<file path="config.mk">
export PLATFORM = asap7
export DESIGN_NAME = mem_arbiter
export DESIGN_NICKNAME = d
export VERILOG_FILES = /design/src/rtl/mem_arb_pkg.sv /design/src/rtl/mem_arbiter_rr_arbiter.sv /design/src/rtl/mem_arbiter.sv
export SDC_FILE = /design/constraint.sdc
export NUM_CORES = 1
export LEC_CHECK = 0
export ABC_AREA = 1
export BUFFER_PORTS_ARGS = -buffer_cell BUFx2_ASAP7_75t_R
export CORE_ASPECT_RATIO = 1.4
export CORE_UTILIZATION = 55
export CORNER = BC
export CTS_BUF_LIST = BUFx8_ASAP7_75t_R BUFx16f_ASAP7_75t_R
export DETAILED_ROUTE_END_ITERATION = 10
export PLACE_DENSITY_LB_ADDON = 0.12
export RECOVER_POWER = 25
export REMOVE_ABC_BUFFERS = 1
export SLEW_MARGIN = 30
export SYNTH_ARGS = -nofsm -noshare
export SYNTH_HDL_FRONTEND = slang
export SYNTH_HIERARCHICAL = 1
export SYNTH_MINIMUM_KEEP_SIZE = 0
export SYNTH_SLANG_ARGS = --single-unit
</file>
<file path="constraint.sdc">
# times in ps, capacitances in fF
create_clock -name clk -period 370 [get_ports clk]
set_input_delay 74 -clock clk [delete_from_list [all_inputs] [get_ports clk]]
set_output_delay 74 -clock clk [all_outputs]
set_load 2 [all_outputs]
</file>
<file path="src/rtl/mem_arb_pkg.sv">
// Shared types for the memory arbiter: sequencer states and the owner-index width helper.
package mem_arb_pkg;

    typedef enum logic [1:0] {
        IDLE  = 2'd0,
        ISSUE = 2'd1,
        WAIT  = 2'd2,
        RESP  = 2'd3
    } state_t;

    // Width of an index able to name every requester (at least one bit).
    function automatic int owner_width(input int n);
        return (n > 1) ? $clog2(n) : 1;
    endfunction

endpackage

</file>
<file path="src/rtl/mem_arbiter_rr_arbiter.sv">
// Combinational round-robin picker: searches upward from ptr+1 with wrap and
// returns the first requesting index.
module rr_arbiter #(
    parameter int NUM_REQ = 2,
    parameter int OW      = 1
) (
    input  logic [NUM_REQ-1:0] i_req,
    input  logic [OW-1:0]      i_ptr,
    output logic [OW-1:0]      o_grant,
    output logic               o_any_grant
);

    always_comb begin
        o_grant     = '0;
        o_any_grant = 1'b0;
        for (int k = 1; k <= NUM_REQ; k++) begin
            for (int j = 0; j < NUM_REQ; j++) begin
                if (!o_any_grant && i_req[j] && (j == (int'(i_ptr) + k) % NUM_REQ)) begin
                    o_grant     = OW'(j);
                    o_any_grant = 1'b1;
                end
            end
        end
    end

endmodule

</file>
<file path="src/rtl/mem_arbiter.sv">
// Round-robin arbiter/sequencer sharing one single-port memory between NUM_REQ
// requesters; one 4-cycle transaction (IDLE, ISSUE, WAIT, RESP) at a time.
module mem_arbiter
    import mem_arb_pkg::*;
#(
    parameter int NUM_REQ    = 2,
    parameter int ADDR_WIDTH = 4,
    parameter int DATA_WIDTH = 32
) (
    input  logic                          clk,
    input  logic                          reset,
    input  logic [NUM_REQ-1:0]            req_valid,
    input  logic [NUM_REQ-1:0]            req_write,
    input  logic [NUM_REQ*ADDR_WIDTH-1:0] req_addr,
    input  logic [NUM_REQ*DATA_WIDTH-1:0] req_wdata,
    output logic [NUM_REQ-1:0]            req_ready,
    output logic [NUM_REQ-1:0]            rsp_valid,
    output logic [DATA_WIDTH-1:0]         rsp_rdata,
    output logic                          rsp_err,
    output logic                          mem_wr,
    output logic                          mem_rd,
    output logic [ADDR_WIDTH-1:0]         mem_addr,
    output logic [DATA_WIDTH-1:0]         mem_wdata,
    input  logic [DATA_WIDTH-1:0]         mem_rdata,
    input  logic                          mem_response,
    output state_t                        o_state
);

    localparam int OW = owner_width(NUM_REQ);

    typedef struct packed {
        logic                  write;
        logic [ADDR_WIDTH-1:0] addr;
        logic [DATA_WIDTH-1:0] wdata;
    } cmd_t;

    state_t               r_state;
    state_t               w_next_state;
    logic [OW-1:0]        r_ptr;
    logic [NUM_REQ-1:0]   r_owner_oh;
    cmd_t                 r_cmd;
    logic [OW-1:0]        w_grant;
    logic                 w_any;
    logic [NUM_REQ-1:0]   w_grant_oh;
    cmd_t                 w_pick;
    logic [NUM_REQ-1:0]   r_req_ready;
    logic [NUM_REQ-1:0]   r_rsp_valid;
    logic [DATA_WIDTH-1:0] r_rsp_rdata;
    logic                 r_rsp_err;
    logic                 r_mem_wr;
    logic                 r_mem_rd;
    logic [ADDR_WIDTH-1:0] r_mem_addr;
    logic [DATA_WIDTH-1:0] r_mem_wdata;
    logic [OW-1:0]        r_owner;

    rr_arbiter #(
        .NUM_REQ (NUM_REQ),
        .OW      (OW)
    ) u_rr (
        .i_req       (req_valid),
        .i_ptr       (r_ptr),
        .o_grant     (w_grant),
        .o_any_grant (w_any)
    );

    always_comb begin
        w_pick     = '0;
        w_grant_oh = '0;
        for (int j = 0; j < NUM_REQ; j++) begin
            if (OW'(j) == w_grant) begin
                w_pick.write  = req_write[j];
                w_pick.addr   = req_addr[j*ADDR_WIDTH +: ADDR_WIDTH];
                w_pick.wdata  = req_wdata[j*DATA_WIDTH +: DATA_WIDTH];
                w_grant_oh[j] = w_any;
            end
        end
    end

    always_comb begin
        w_next_state = r_state;
        case (r_state)
            IDLE:    if (w_any) w_next_state = ISSUE;
            ISSUE:   w_next_state = WAIT;
            WAIT:    w_next_state = RESP;
            RESP:    w_next_state = IDLE;
            default: w_next_state = IDLE;
        endcase
    end

    always_ff @(posedge clk) begin
        if (reset) r_state <= IDLE;
        else       r_state <= w_next_state;
    end

    // Outputs are registered, so strobes and pulses are loaded one state ahead.
    always_ff @(posedge clk) begin
        if (reset) begin
            r_ptr       <= OW'(NUM_REQ - 1);
            r_owner     <= '0;
            r_owner_oh  <= '0;
            r_cmd       <= '0;
            r_req_ready <= '0;
            r_rsp_valid <= '0;
            r_rsp_rdata <= '0;
            r_rsp_err   <= 1'b0;
            r_mem_wr    <= 1'b0;
            r_mem_rd    <= 1'b0;
            r_mem_addr  <= '0;
            r_mem_wdata <= '0;
        end else begin
            r_req_ready <= '0;
            r_rsp_valid <= '0;
            r_mem_wr    <= 1'b0;
            r_mem_rd    <= 1'b0;
            case (r_state)
                IDLE: begin
                    if (w_any) begin
                        r_owner     <= w_grant;
                        r_owner_oh  <= w_grant_oh;
                        r_cmd       <= w_pick;
                        r_req_ready <= w_grant_oh;
                        r_mem_wr    <= w_pick.write;
                        r_mem_rd    <= !w_pick.write;
                        r_mem_addr  <= w_pick.addr;
                        r_mem_wdata <= w_pick.wdata;
                    end
                end
                ISSUE: r_ptr <= r_owner;
                WAIT: begin
                    r_rsp_valid <= r_owner_oh;
                    r_rsp_rdata <= r_cmd.write ? '0 : mem_rdata;
                    r_rsp_err   <= r_cmd.write & !mem_response;
                end
                default: ;
            endcase
        end
    end

    assign req_ready = r_req_ready;
    assign rsp_valid = r_rsp_valid;
    assign rsp_rdata = r_rsp_rdata;
    assign rsp_err   = r_rsp_err;
    assign mem_wr    = r_mem_wr;
    assign mem_rd    = r_mem_rd;
    assign mem_addr  = r_mem_addr;
    assign mem_wdata = r_mem_wdata;
    assign o_state   = r_state;

endmodule
</file>
Word level (Yosys, flattened, before mapping)
Index checks and enable logic that the tools add are counted.
{"block": "totals", "reg_bits": 82, "output_inout_bits": 77, "wordCells": 58}
{"block": "op_classes", "addsub": 2, "n_eq_ne": 6, "mux": 13, "bitwise": 6, "n_reduce_logical": 18}
{"cell": "32-bit zero test", "n": 2}
{"cell": "37-bit 2-to-1 mux", "n": 1}
{"cell": "32-bit 2-to-1 mux", "n": 1}
{"cell": "1-bit 2-to-1 mux", "n": 9}
{"cell": "2-bit case mux with 4 select lines", "n": 1}
{"cell": "1-bit logical AND", "n": 7}
{"cell": "1-bit zero test", "n": 5}
{"cell": "2-bit == test, first input constant", "n": 2}
{"cell": "2-bit == test, second input constant", "n": 2}
{"cell": "1-bit inverter", "n": 3}
{"cell": "3-bit OR reduction", "n": 1}
{"cell": "1-bit adder, second input constant", "n": 2}
{"cell": "1-bit bitwise AND, first input constant", "n": 2}
{"cell": "2-bit by 1-bit == test with 1-bit output, second input constant", "n": 1}
{"cell": "2-bit zero test", "n": 1}
{"cell": "2-bit 2-to-1 mux", "n": 1}
{"cell": "2-bit inequality test, second input constant", "n": 1}
{"cell": "2-bit AND reduction", "n": 1}
{"cell": "2-bit OR reduction", "n": 1}
{"cell": "1-bit bitwise AND", "n": 1}

Logic depth before layout (Yosys ltp)
Gate-level depths: netlist (run 1).
{"block": "depth", "depth_word": 19, "ltp_mapped": 8, "depth_no_buf": 6}

Modules after synthesis
Netlist (run 1), hierarchy kept.
{"mod": "mem_arbiter", "n_inst": 1, "cells_each": 552, "area_each_um2": 64.677, "seq_area_each_um2": 23.911}
{"mod": "rr_arbiter", "n_inst": 1, "cells_each": 3, "area_each_um2": 0.262, "seq_area_each_um2": 0.000}

Worst setup path after synthesis (run 1)
OpenSTA, ideal clock, no wires.
{"block": "synth_path", "path_type": "input to register", "start": "input req_valid[1]", "end": "register r_mem_wdata[11], in the netlist mem_wdata[11]", "setup_ps": 15.4, "arrival_ps": 172.7, "setup_slack_ps": 181.9, "stages": 8, "cell_sequence": "INVx2 > AOI21x1 > BUFx2 > BUFx6f > BUFx3 > OAI21x1 > NOR2x1 > NOR2x1"}
{"block": "synth_via", "elab_chain_len": 12, "elab_cells_between_ends": 16, "cone_classes": "7 x mux; 9 x reduce/logical"}
{"item": "from (decl)", "line_no": "mem_arbiter.sv:12", "rtl": "input logic [NUM_REQ-1:0] req_valid,"}
{"item": "1-bit logical AND (2 in series)", "line_no": "mem_arbiter_rr_arbiter.sv:18", "rtl": "if (!o_any_grant && i_req[j] && (j == (int'(i_ptr) + k) % NUM_REQ)) begin"}
{"item": "1-bit 2-to-1 mux", "line_no": "mem_arbiter_rr_arbiter.sv:18"}
{"item": "1-bit zero test", "line_no": "mem_arbiter_rr_arbiter.sv:18"}
{"item": "1-bit logical AND (2 in series)", "line_no": "mem_arbiter_rr_arbiter.sv:18"}
{"item": "1-bit 2-to-1 mux", "line_no": "mem_arbiter_rr_arbiter.sv:18"}
{"item": "1-bit zero test", "line_no": "mem_arbiter_rr_arbiter.sv:18"}
{"item": "1-bit logical AND (2 in series)", "line_no": "mem_arbiter_rr_arbiter.sv:18"}
{"item": "1-bit 2-to-1 mux *", "line_no": "mem_arbiter_rr_arbiter.sv:18"}
{"item": "net w_grant", "line_no": "mem_arbiter.sv:42", "rtl": "logic [OW-1:0] w_grant;"}
{"item": "37-bit 2-to-1 mux *", "line_no": "mem_arbiter.sv:70", "rtl": "if (OW'(j) == w_grant) begin"}
{"item": "to (signal assigned)", "line_no": "mem_arbiter.sv:125", "rtl": "r_mem_wdata <= w_pick.wdata;"}
{"item": "to (decl)", "line_no": "mem_arbiter.sv:53", "rtl": "logic [DATA_WIDTH-1:0] r_mem_wdata;"}
The timed path passes the listed nets; every way through them passes the cells marked *.
A chain may end at the register's enable or synchronous reset.

==> results.tsv, run 1 <==
metric	value	unit
Die ar.	166	um2
HP Class	reg2reg	
PostCTS Resize Cnt	0	
slowest CP cell	NAND2x1	
first-pass GRT wire length	2080	um
Mapped Cells	555	
Clock transition at path regs	13	ps
final instance area	81.1	um2
RSZ-0062 raised after global routing	no	
GR Util All Layers	9.44	%
power per cell area	11900	nW/um2
Final #Nets	834	
DRC violations left	0	
diode count	0	
TritonRoute pass-1 iters	2	
WHS	38.7	ps
htree depth	3	
placed inst area	78.6	um2
area of the core	116	um2
CTS root buffer	BUFx8	
Worst Clk Skew	2.11	ps
DP HPWL	991	um
Synth cell types	23	
Initial Util	56.1	%
gr ovfl total	0	
relative slew slack	39.8	%
Slew Limit Fails	0	
via count	4570	
vias in the first global route	4771	
Critical Path RT	403	ps
DIE WIDTH	11.2	um
Crit Path Max Fanout	20	
Final GP Congestion	0.529	
Peak VDD IR	0.00479	V
Mapped Area	64.9	um2
via-per-instance ratio	5.56	
DRT iter0 DRCs	132	
Final period util	74.7	%
Setup violations, final	0	
Worst setup EP type	register	
Max-cap violations	0	
fmax	3620	MHz
IO Port Bufs	187	
Avg Inst Size Synth	0.117	um2
setup repair bufs after CTS	0	
Final Hold Viols	0	
hold_buf cts	0	
synthesized flop and latch total	82	
Startpoint Class	input port	
kind of critical path	in2reg	
TritonCTS Buffers	9	
Layout Utilization	70.1	%
Power, Total	964	uW
critical path arrival	310	ps
largest net degree at the start of global routing	78	
slew at the pin closest to its max-slew limit	193	ps
Worst path max stage delay	128	ps
critical-path cell list	BUFx2 -> INVx1 -> NAND2x1 -> OAI22x1	
routed wire length per instance	1.50	um
worst-skew pair later-pin latency	41	ps
CTS Buffer Depth	2	
synth warn	33	
io pins	188	
P&R area growth vs syn	24.9	%
CTS tree	done	
min Tclk post-route	276	ps
sequential element share of the synthesized area	36.8	%
share of cells above drive strength 1	30.9	%
Pleak	0.0456	uW
clk sinks	82	
num rows	47	
die height	14.9	um
remaining antenna violation count after routing	0	
outcome	complete, no violations	
Detailed Route WL	1240	um
-- critical path: cells and delay by family --
family	cells	cell delay [ps]
buffers and inverters	2	70
AND/OR/NAND/NOR	1	128
AO/OA/AOI/OAI	1	25
-- placed cells by master (no fill, tap or decap), types with 2 or more instances in the layout --
cell type	netlist	layout
NAND2x1	82	83
BUFx16f	0	2
AND2x2	3	3
NAND3x1	4	4
OAI21x1	71	71
INVx1	120	120
DFFHQNx1	82	82
OA21x2	2	2
BUFx2	19	187
BUFx3	8	4
INVx3	0	2
BUFx6f	9	2
AOI21x1	20	20
INVx6	0	2
NAND2x2	3	2
NOR2x1	87	88
NOR2x2	4	3
BUFx8	0	9
AO21x1	18	18
OAI22x1	16	16
-- through the flow --
stage,setup TNS [ps],cells,setup slack (ps)
after floorplan,-28.4,519,-18.3
after global placement,0,806,121
after detailed placement,0,806,118
after CTS,0,822,147
after global routing,0,822,82.0
final,0,822,93.5
-- sequential cells by signal, indices dropped and copies added (netlist names) --
name / flops
mem_wdata: 32
rsp_rdata: 32
mem_addr: 4
o_state: 2
r_owner_oh: 2
req_ready: 2
rsp_valid: 2
mem_rd: 1
mem_wr: 1
r_cmd: 1
r_owner: 1
r_ptr: 1
rsp_err: 1
-- report_power, final --
part,switching (uW),internal (uW),total (uW),leakage [uW]
clock,136,168,304,0.00240
sequential,14.0,380,394,0.0133
combinational,159,108,266,0.0300
total,308,656,964,0.0456
-- path summary, 6_finish.rpt --
check / end / startpoint / slack [ps] / cells after the start
hold reg to reg: rsp_valid[1] / r_owner_oh[1] / 39 / 1
hold / removal: rsp_valid[1] / r_owner_oh[1] / 39 / 1
setup / recovery: rsp_rdata[12] / reset / 94 / 4
setup reg to reg: rsp_rdata[11] / o_state[0] / 142 / 3
-- synth_stat cells --
cell	n	area, um2
INVx4	1	0.0875
AND2x2	3	0.262
BUFx2	19	1.39
AOI21x1	20	2.33
OA211x2	1	0.117
DFFHQNx1	82	23.9
OAI21x1	71	8.28
NAND3x2	1	0.292
NAND3x1	4	0.642
NOR2x2	4	0.583
INVx8	1	0.146
INVx1	120	5.25
OR2x2	1	0.0875
NOR3x1	1	0.160
AO21x1	18	1.57
BUFx6f	9	1.31
OAI22x1	16	2.33
INVx2	1	0.0583
OA21x2	2	0.204
NOR2x1	87	7.61
NAND2x1	82	7.17
BUFx3	8	0.700
NAND2x2	3	0.437
-- kinds of logic after synthesis --
kind of cell / Yosys count / synth area share (%)
AO/OA/AOI/OAI: 128 / 22.9
flip-flops: 82 / 36.8
AND/OR/NAND/NOR: 186 / 26.6
buffers and inverters: 159 / 13.8
-- per-layer routing --
metal  vias to the layer above  track usage (%)  wire length, um
M7                           -                0                0
M6                           0                0                0
M5                           0             4.61               85
M4                          94             4.85              138
M3                         244             18.8              587
M2                        2237             18.0              423
M1                        1995                -                -
-- final cells by class --
type | count | area, um2
multi-input cells | 314 | 32.0
clock inverters | 5 | 0.481
inverters | 123 | 5.54
flip-flops and latches | 82 | 23.9
well taps | 94 | 2.74
fillers | 704 | 34.7
repair buffers | 193 | 14.3
clock buffers | 11 | 2.22
Power figures use the tool's default switching activity.
==> run 2, diff against run 1 <==
Settings changed: CORE_UTILIZATION 55 to 51.
Clock period 370 ps to 270 ps, I/O delays scaled along.
==> run 2 against run 1 <==
Compared with the run above: design area grew 0.68%; first-iteration DRC count shrank 36%; highest routed layer unchanged; total power rose by 35%; critical endpoint is now mem_wdata[13].
==> results.tsv, run 2 (synthesized netlist as in run 1, its figures left out) <==
metric	value	unit	change
min Tclk post-route	204	ps	
Peak VDD IR	0.00513	V	+7.2%
final worst slack	66.0	ps	-27.5 ps
FF-to-FF End	mem_wdata[13]		
Layout Utilization	65.0	%	-5.1 points
via count	4615		+0.98%
commonest non-fill, non-tap cell in the layout	BUFx2		
via-per-instance ratio	5.56		about the same
diode count	0		unchanged
setup repair bufs after CTS	0		unchanged
GR Util All Layers	8.88	%	-0.57 points
Detailed Route WL	1240	um	+0.49%
P&R area growth vs syn	25.8	%	
HP Class	in2reg		
Initial Util	51.6	%	-4.4 points
PostCTS Resize Cnt	0		unchanged
power per cell area	15900	nW/um2	+34%
first-pass GRT wire length	2070	um	-0.48%
Slew Limit Fails	0		unchanged
relative slew slack	52.1	%	+12 points
grt M2 use	16.8	%	-1.2 points
Worst setup EP type	register		
Setup violations, final	0		unchanged
htree depth	3		unchanged
vias in the first global route	4892		+2.5%
Register Area	23.9	um2	unchanged
hold_buf cts	0		unchanged
Critical Path Start	r_ptr		
slew at the pin closest to its max-slew limit	153	ps	-39.1 ps
CTS Buffer Depth	2		unchanged
Final GP Congestion	0.530		about the same
TritonRoute pass-1 iters	2		unchanged
Startpoint Class	register		
area of the core	126	um2	+8.6%
remaining antenna violation count after routing	0		unchanged
fmax	4900	MHz	
hold-critical path depth	3		+2
CTS root buffer	BUFx8		
worst-skew pair later-pin latency	41	ps	about the same
Max-cap violations	0		unchanged
kind of critical path	reg2reg		
Critical Path RT	308	ps	-95 ps
die height	15.4	um	+3.3%
Worst Reg-to-Reg Cells	7		+4
RSZ-0062 raised after global routing	no		
busiest layer in global routing	M3		
fillers	732		+4.0%
Crit Path Max Fanout	60		+200%
TritonCTS Buffers	9		unchanged
Worst Setup EP	mem_wdata[13]		
WHS	24.9	ps	-13.8 ps
Clock transition at path regs	13	ps	about the same
num rows	49		+4.3%
area of the multi-input gates	32.0	um2	+0.18%
pre-CTS WS	52.0	ps	-66.4 ps
Setup TNS	0	ps	unchanged
Hold Path Origin	mem_rdata[7]		
grt M4 use	5.11	%	+0.26 points
DRT iter0 DRCs	85		-36%
io pins	188		unchanged
Die ar.	177	um2	+6.6%
DIE WIDTH	11.5	um	+3.2%
Reg2Reg Setup Slack	66	ps	-76 ps
routed wire length per instance	1.50	um	-0.48%
DP HPWL	1000	um	+1.1%
final instance area	81.7	um2	+0.68%
Final Hold Viols	0		unchanged
most frequent cells in the layout	BUFx2, INVx1, NOR2x1		
largest net degree at the start of global routing	61		-22%
DRC violations left	0		unchanged
outcome	complete, no violations		
placed inst area	79.4	um2	+1.0%
Worst Clk Skew	2.75	ps	+0.641 ps
Final #Nets	839		+0.60%
critical path arrival	243	ps	-67 ps
Pleak	0.0462	uW	+1.1%
share of cells above drive strength 1	31.6	%	+0.65 points
IO Port Bufs	187		unchanged
gr ovfl total	0		unchanged
Final period util	75.6	%	
clk sinks	82		unchanged
CTS tree	done		
reg2reg start	r_ptr		
GRT M3 Usage	17.7	%	-1.1 points
[run 2: cell types whose count changed in the layout (fill, tap and decap cells not counted), sizes merged]
cell and change:
BUF +6, INV -2
[run 2: worst min-delay path by stage]
stage / end / slack, ps
floorplan: rsp_valid[0] / 39
global placement: rsp_valid[0] / 39
detailed placement: rsp_valid[0] / 39
CTS: rsp_rdata[13] / 24
global route: rsp_rdata[4] / 23
finish: rsp_rdata[7] / 25
[run 2: worst max-delay path, cell delays in order (launching register included)]
cell and delay [ps]:
DFFHQNx1 38, INVx1 12, AOI21x1 12, BUFx6f 25
NAND2x1 36, OAI21x1 15, NOR2x1 12, NOR2x1 9
[run 2: layout make-up]
cell class                 instances  share of cell area (%)
multi-input combinational        314                    39.2
clock inverter                     3                   0.286
sequential                        82                    29.3
clock buffer                      12                    2.75
inverter                         123                    6.80
timing repair buffer             198                    18.2
tap                               98                    3.50
[run 2: per-stage QoR]
stage	total power (uW)	cells
after floorplan	831	519
after global placement	922	815
after detailed placement	926	815
after CTS	1310	830
after global routing	1340	830
final	1300	830
[run 2: where the power goes]
| part | switching (uW) | leakage [uW] | internal [uW] |
|---|---|---|---|
| Sequential | 21.6 | 0.0133 | 522 |
| Combinational | 217 | 0.0307 | 150 |
| Clock | 165 | 0.00216 | 223 |
| Total | 404 | 0.0462 | 894 |
[run 2: metal layers]
metal | routed length, um | vias up
M1 | - | 2004
M2 | 437 | 2278
M3 | 576 | 238
M4 | 144 | 95
M5 | 84 | 0
M6 | 0 | 0
M7 | 0 | -
==> run 3, diff against run 2 <==
Settings changed: ABC_AREA 1 to 0, CORE_UTILIZATION 51 to 49.
Clock period 270 ps to 195 ps, I/O delays scaled along.
==> run 3 against run 2 <==
Compared with the run above: combinational power rose by 5%; count of clock-buffer cells in the layout fell by 1; hold slack got worse by 17 ps; clock skew rose by 0.36 ps; sequential share of layout area rose by 5.0 points; sequential cell count did not move; non-clock buffer count rose by 2; via count fell by 13%; total power rose by 28%; die area fell by 13%; wire length fell by 9.7%; critical path type is now reg2out.
==> results.tsv, run 3 <==
metric	value	unit	change
routed wl M3	497	um	-14%
Pleak	0.0439	uW	-4.9%
Detailed Route WL	1120	um	-9.7%
Worst Clk Skew	3.12	ps	+0.365 ps
Power, Total	1660	uW	+28%
IO Port Bufs	187		unchanged
Critical Path RT	156	ps	-152 ps
routed wire length per instance	1.66	um	+11%
first-pass GRT wire length	1820	um	-12%
remaining antenna violation count after routing	0		unchanged
io pins	188		unchanged
vias in the first global route	4215		-14%
TritonCTS Buffers	9		unchanged
RSZ-0062 raised after global routing	no		
Final period util	96.5	%	
TritonRoute pass-1 iters	2		unchanged
Internal Power	1220	uW	+36%
hold_buf cts	0		unchanged
GR Util All Layers	9.17	%	+0.29 points
DR WL M4	159	um	+10%
htree depth	3		unchanged
M2 wire length	374	um	-14%
slew at the pin closest to its max-slew limit	58.0	ps	-95.4 ps
Final Hold Viols	0		unchanged
most frequent cells in the layout	BUFx2, INVx1, DFFHQNx1		
Worst setup EP type	primary output		
sw power	444	uW	+10%
kind of critical path	reg2out		
via-per-instance ratio	5.93		+6.6%
Final #Nets	691		-18%
Avg Inst Size Synth	0.132	um2	+13%
Layout Utilization	66.1	%	+1.1 points
prevailing post-synth register cell	DFFHQNx1		
Die ar.	154	um2	-13%
CTS Buffer Depth	2		unchanged
Hold Path Origin	mem_rdata[9]		
clk sinks	82		unchanged
synthesized flop and latch total	82		unchanged
Reg2Reg Setup Slack	21	ps	-45 ps
fmax	5320	MHz	
die height	14.3	um	-7.1%
Worst Reg-to-Reg Cells	4		-3
Peak VDD IR	0.00667	V	+30%
num rows	45		-8.2%
Synth cell types	26		+13%
share of cells above drive strength 1	59.7	%	+28 points
synth warn	33		unchanged
Crit Path Max Fanout	18		-70%
Setup TNS	0	ps	unchanged
area of the core	106	um2	-16%
Flop pwr share	44.5	%	+2.6 points
worst-skew pair later-pin latency	41	ps	about the same
via count	4000		-13%
hold-critical path depth	2		-1
gr ovfl total	0		unchanged
combinational fraction of design power	23.3	%	-4.9 points
Startpoint Class	register		
critical path arrival	149	ps	-93 ps
fillers	616		-16%
clock network power share	32.3	%	+2.4 points
Max-cap violations	0		unchanged
DP HPWL	884	um	-12%
Setup violations, final	0		unchanged
outcome	complete, no violations		
power per cell area	23800	nW/um2	+50%
commonest cells in the synthesized netlist	DFFHQNx1, INVx1, AO22x2, AND2x2, AO21x1		
P&R area growth vs syn	32.6	%	
Synth top area share	45.4	%	+8.6 points
Min-Delay Endpoint	rsp_rdata[9]		
Final GP Congestion	0.552		+4.2%
sequential element share of the synthesized area	45.4	%	+8.6 points
commonest non-fill, non-tap cell in the layout	BUFx2		
largest net degree at the start of global routing	42		-31%
FF-to-FF End	rsp_rdata[4]		
min Tclk post-route	188	ps	
reg2reg start	o_state[1]		
Slew Limit Fails	0		unchanged
Yosys top cell by area	DFFHQNx1		
Mapped Area	52.7	um2	-19%
CTS root buffer	BUFx8		
DRT iter0 DRCs	99		+16%
top post-synthesis cells by area	DFFHQNx1, AO22x2, AND2x2, INVx1, AO21x1		
WHS	7.40	ps	-17.5 ps
relative slew slack	81.9	%	+30 points
DRC violations left	0		unchanged
Mapped Cells	400		-28%
Async S/R FF share, synth	0	%	unchanged
Clock transition at path regs	16	ps	+3 ps
HP Class	in2reg		
CTS tree	done		
Initial Util	49.9	%	-1.8 points
diode count	0		unchanged
sw frac	26.8	%	-4.4 points
DIE WIDTH	10.8	um	-6.7%
## run 3: cell families after synthesis
family                 share of synthesized area, %
flip-flops                                     45.4
XOR/XNOR                                      0.304
AND/OR/NAND/NOR                                12.4
buffers and inverters                          12.9
AO/OA/AOI/OAI                                  29.0
## run 3: worst max-delay path by stage
stage               start       endpoint  slack [ps]  cells past startpoint
2_1_floorplan       r_ptr      r_cmd[36]         -87                      5
3_3_place_gp        reset  mem_wdata[10]          27                      5
3_5_place_dp        reset        r_owner          27                      5
4_1_cts        o_state[1]     o_state[1]           4                      3
5_1_grt        o_state[1]     o_state[1]           1                      3
6_report       o_state[1]     o_state[1]           7                      3
## run 3: worst max-delay path: stages, from the launching register on
cell	delay [ps]
DFFHQNx2	43
INVx1	18
BUFx4f	25
BUFx2	19
## run 3: power by group through the flow
stage	registers [uW]	logic, uW	clock network, uW
floorplan	768	231	0
global placement	759	383	0
detailed placement	760	386	0
CTS	739	390	541
global route	740	406	559
finish	738	386	536
## run 3: what timing repair did
| item | CTS | global route |
|---|---|---|
| endpoints found under the setup margin | 2 | 1 |
| gates resized for setup | 2 | 1 |
| setup buffers | 1 | 0 |
## run 3: cell type report
| cell class | count | area [um2] | area share (%) |
|---|---|---|---|
| Inverter | 84 | 3.75 | 5.37 |
| Sequential cell | 82 | 23.9 | 34.3 |
| Tap cell | 90 | 2.62 | 3.76 |
| Clock inverter | 5 | 0.423 | 0.605 |
| Clock buffer | 11 | 2.07 | 2.96 |
| Timing Repair Buffer | 200 | 15.1 | 21.6 |
| Multi-Input combinational cell | 203 | 22.0 | 31.5 |
## run 3: metal layers
metal / track usage, % / vias up / part of all wire [%]
M7: 0 / - / 0
M6: 0 / 0 / 0
M5: 5.12 / 0 / 7.9
M4: 6.16 / 101 / 14
M3: 17.1 / 252 / 44
M2: 17.1 / 1967 / 33
M1: - / 1680 / -
## run 3: through the flow
| step | area (um2) | worst slack (ps) | instances |
|---|---|---|---|
| 6_report | 69.8 | 6.90 | 675 |
| 5_1_grt | 69.8 | 1.31 | 675 |
| 4_1_cts | 69.8 | 4.35 | 675 |
| 3_5_place_dp | 67.2 | 26.8 | 658 |
| 3_3_place_gp | 67.2 | 27.5 | 658 |
| 2_1_floorplan | 49.6 | -87.3 | 369 |
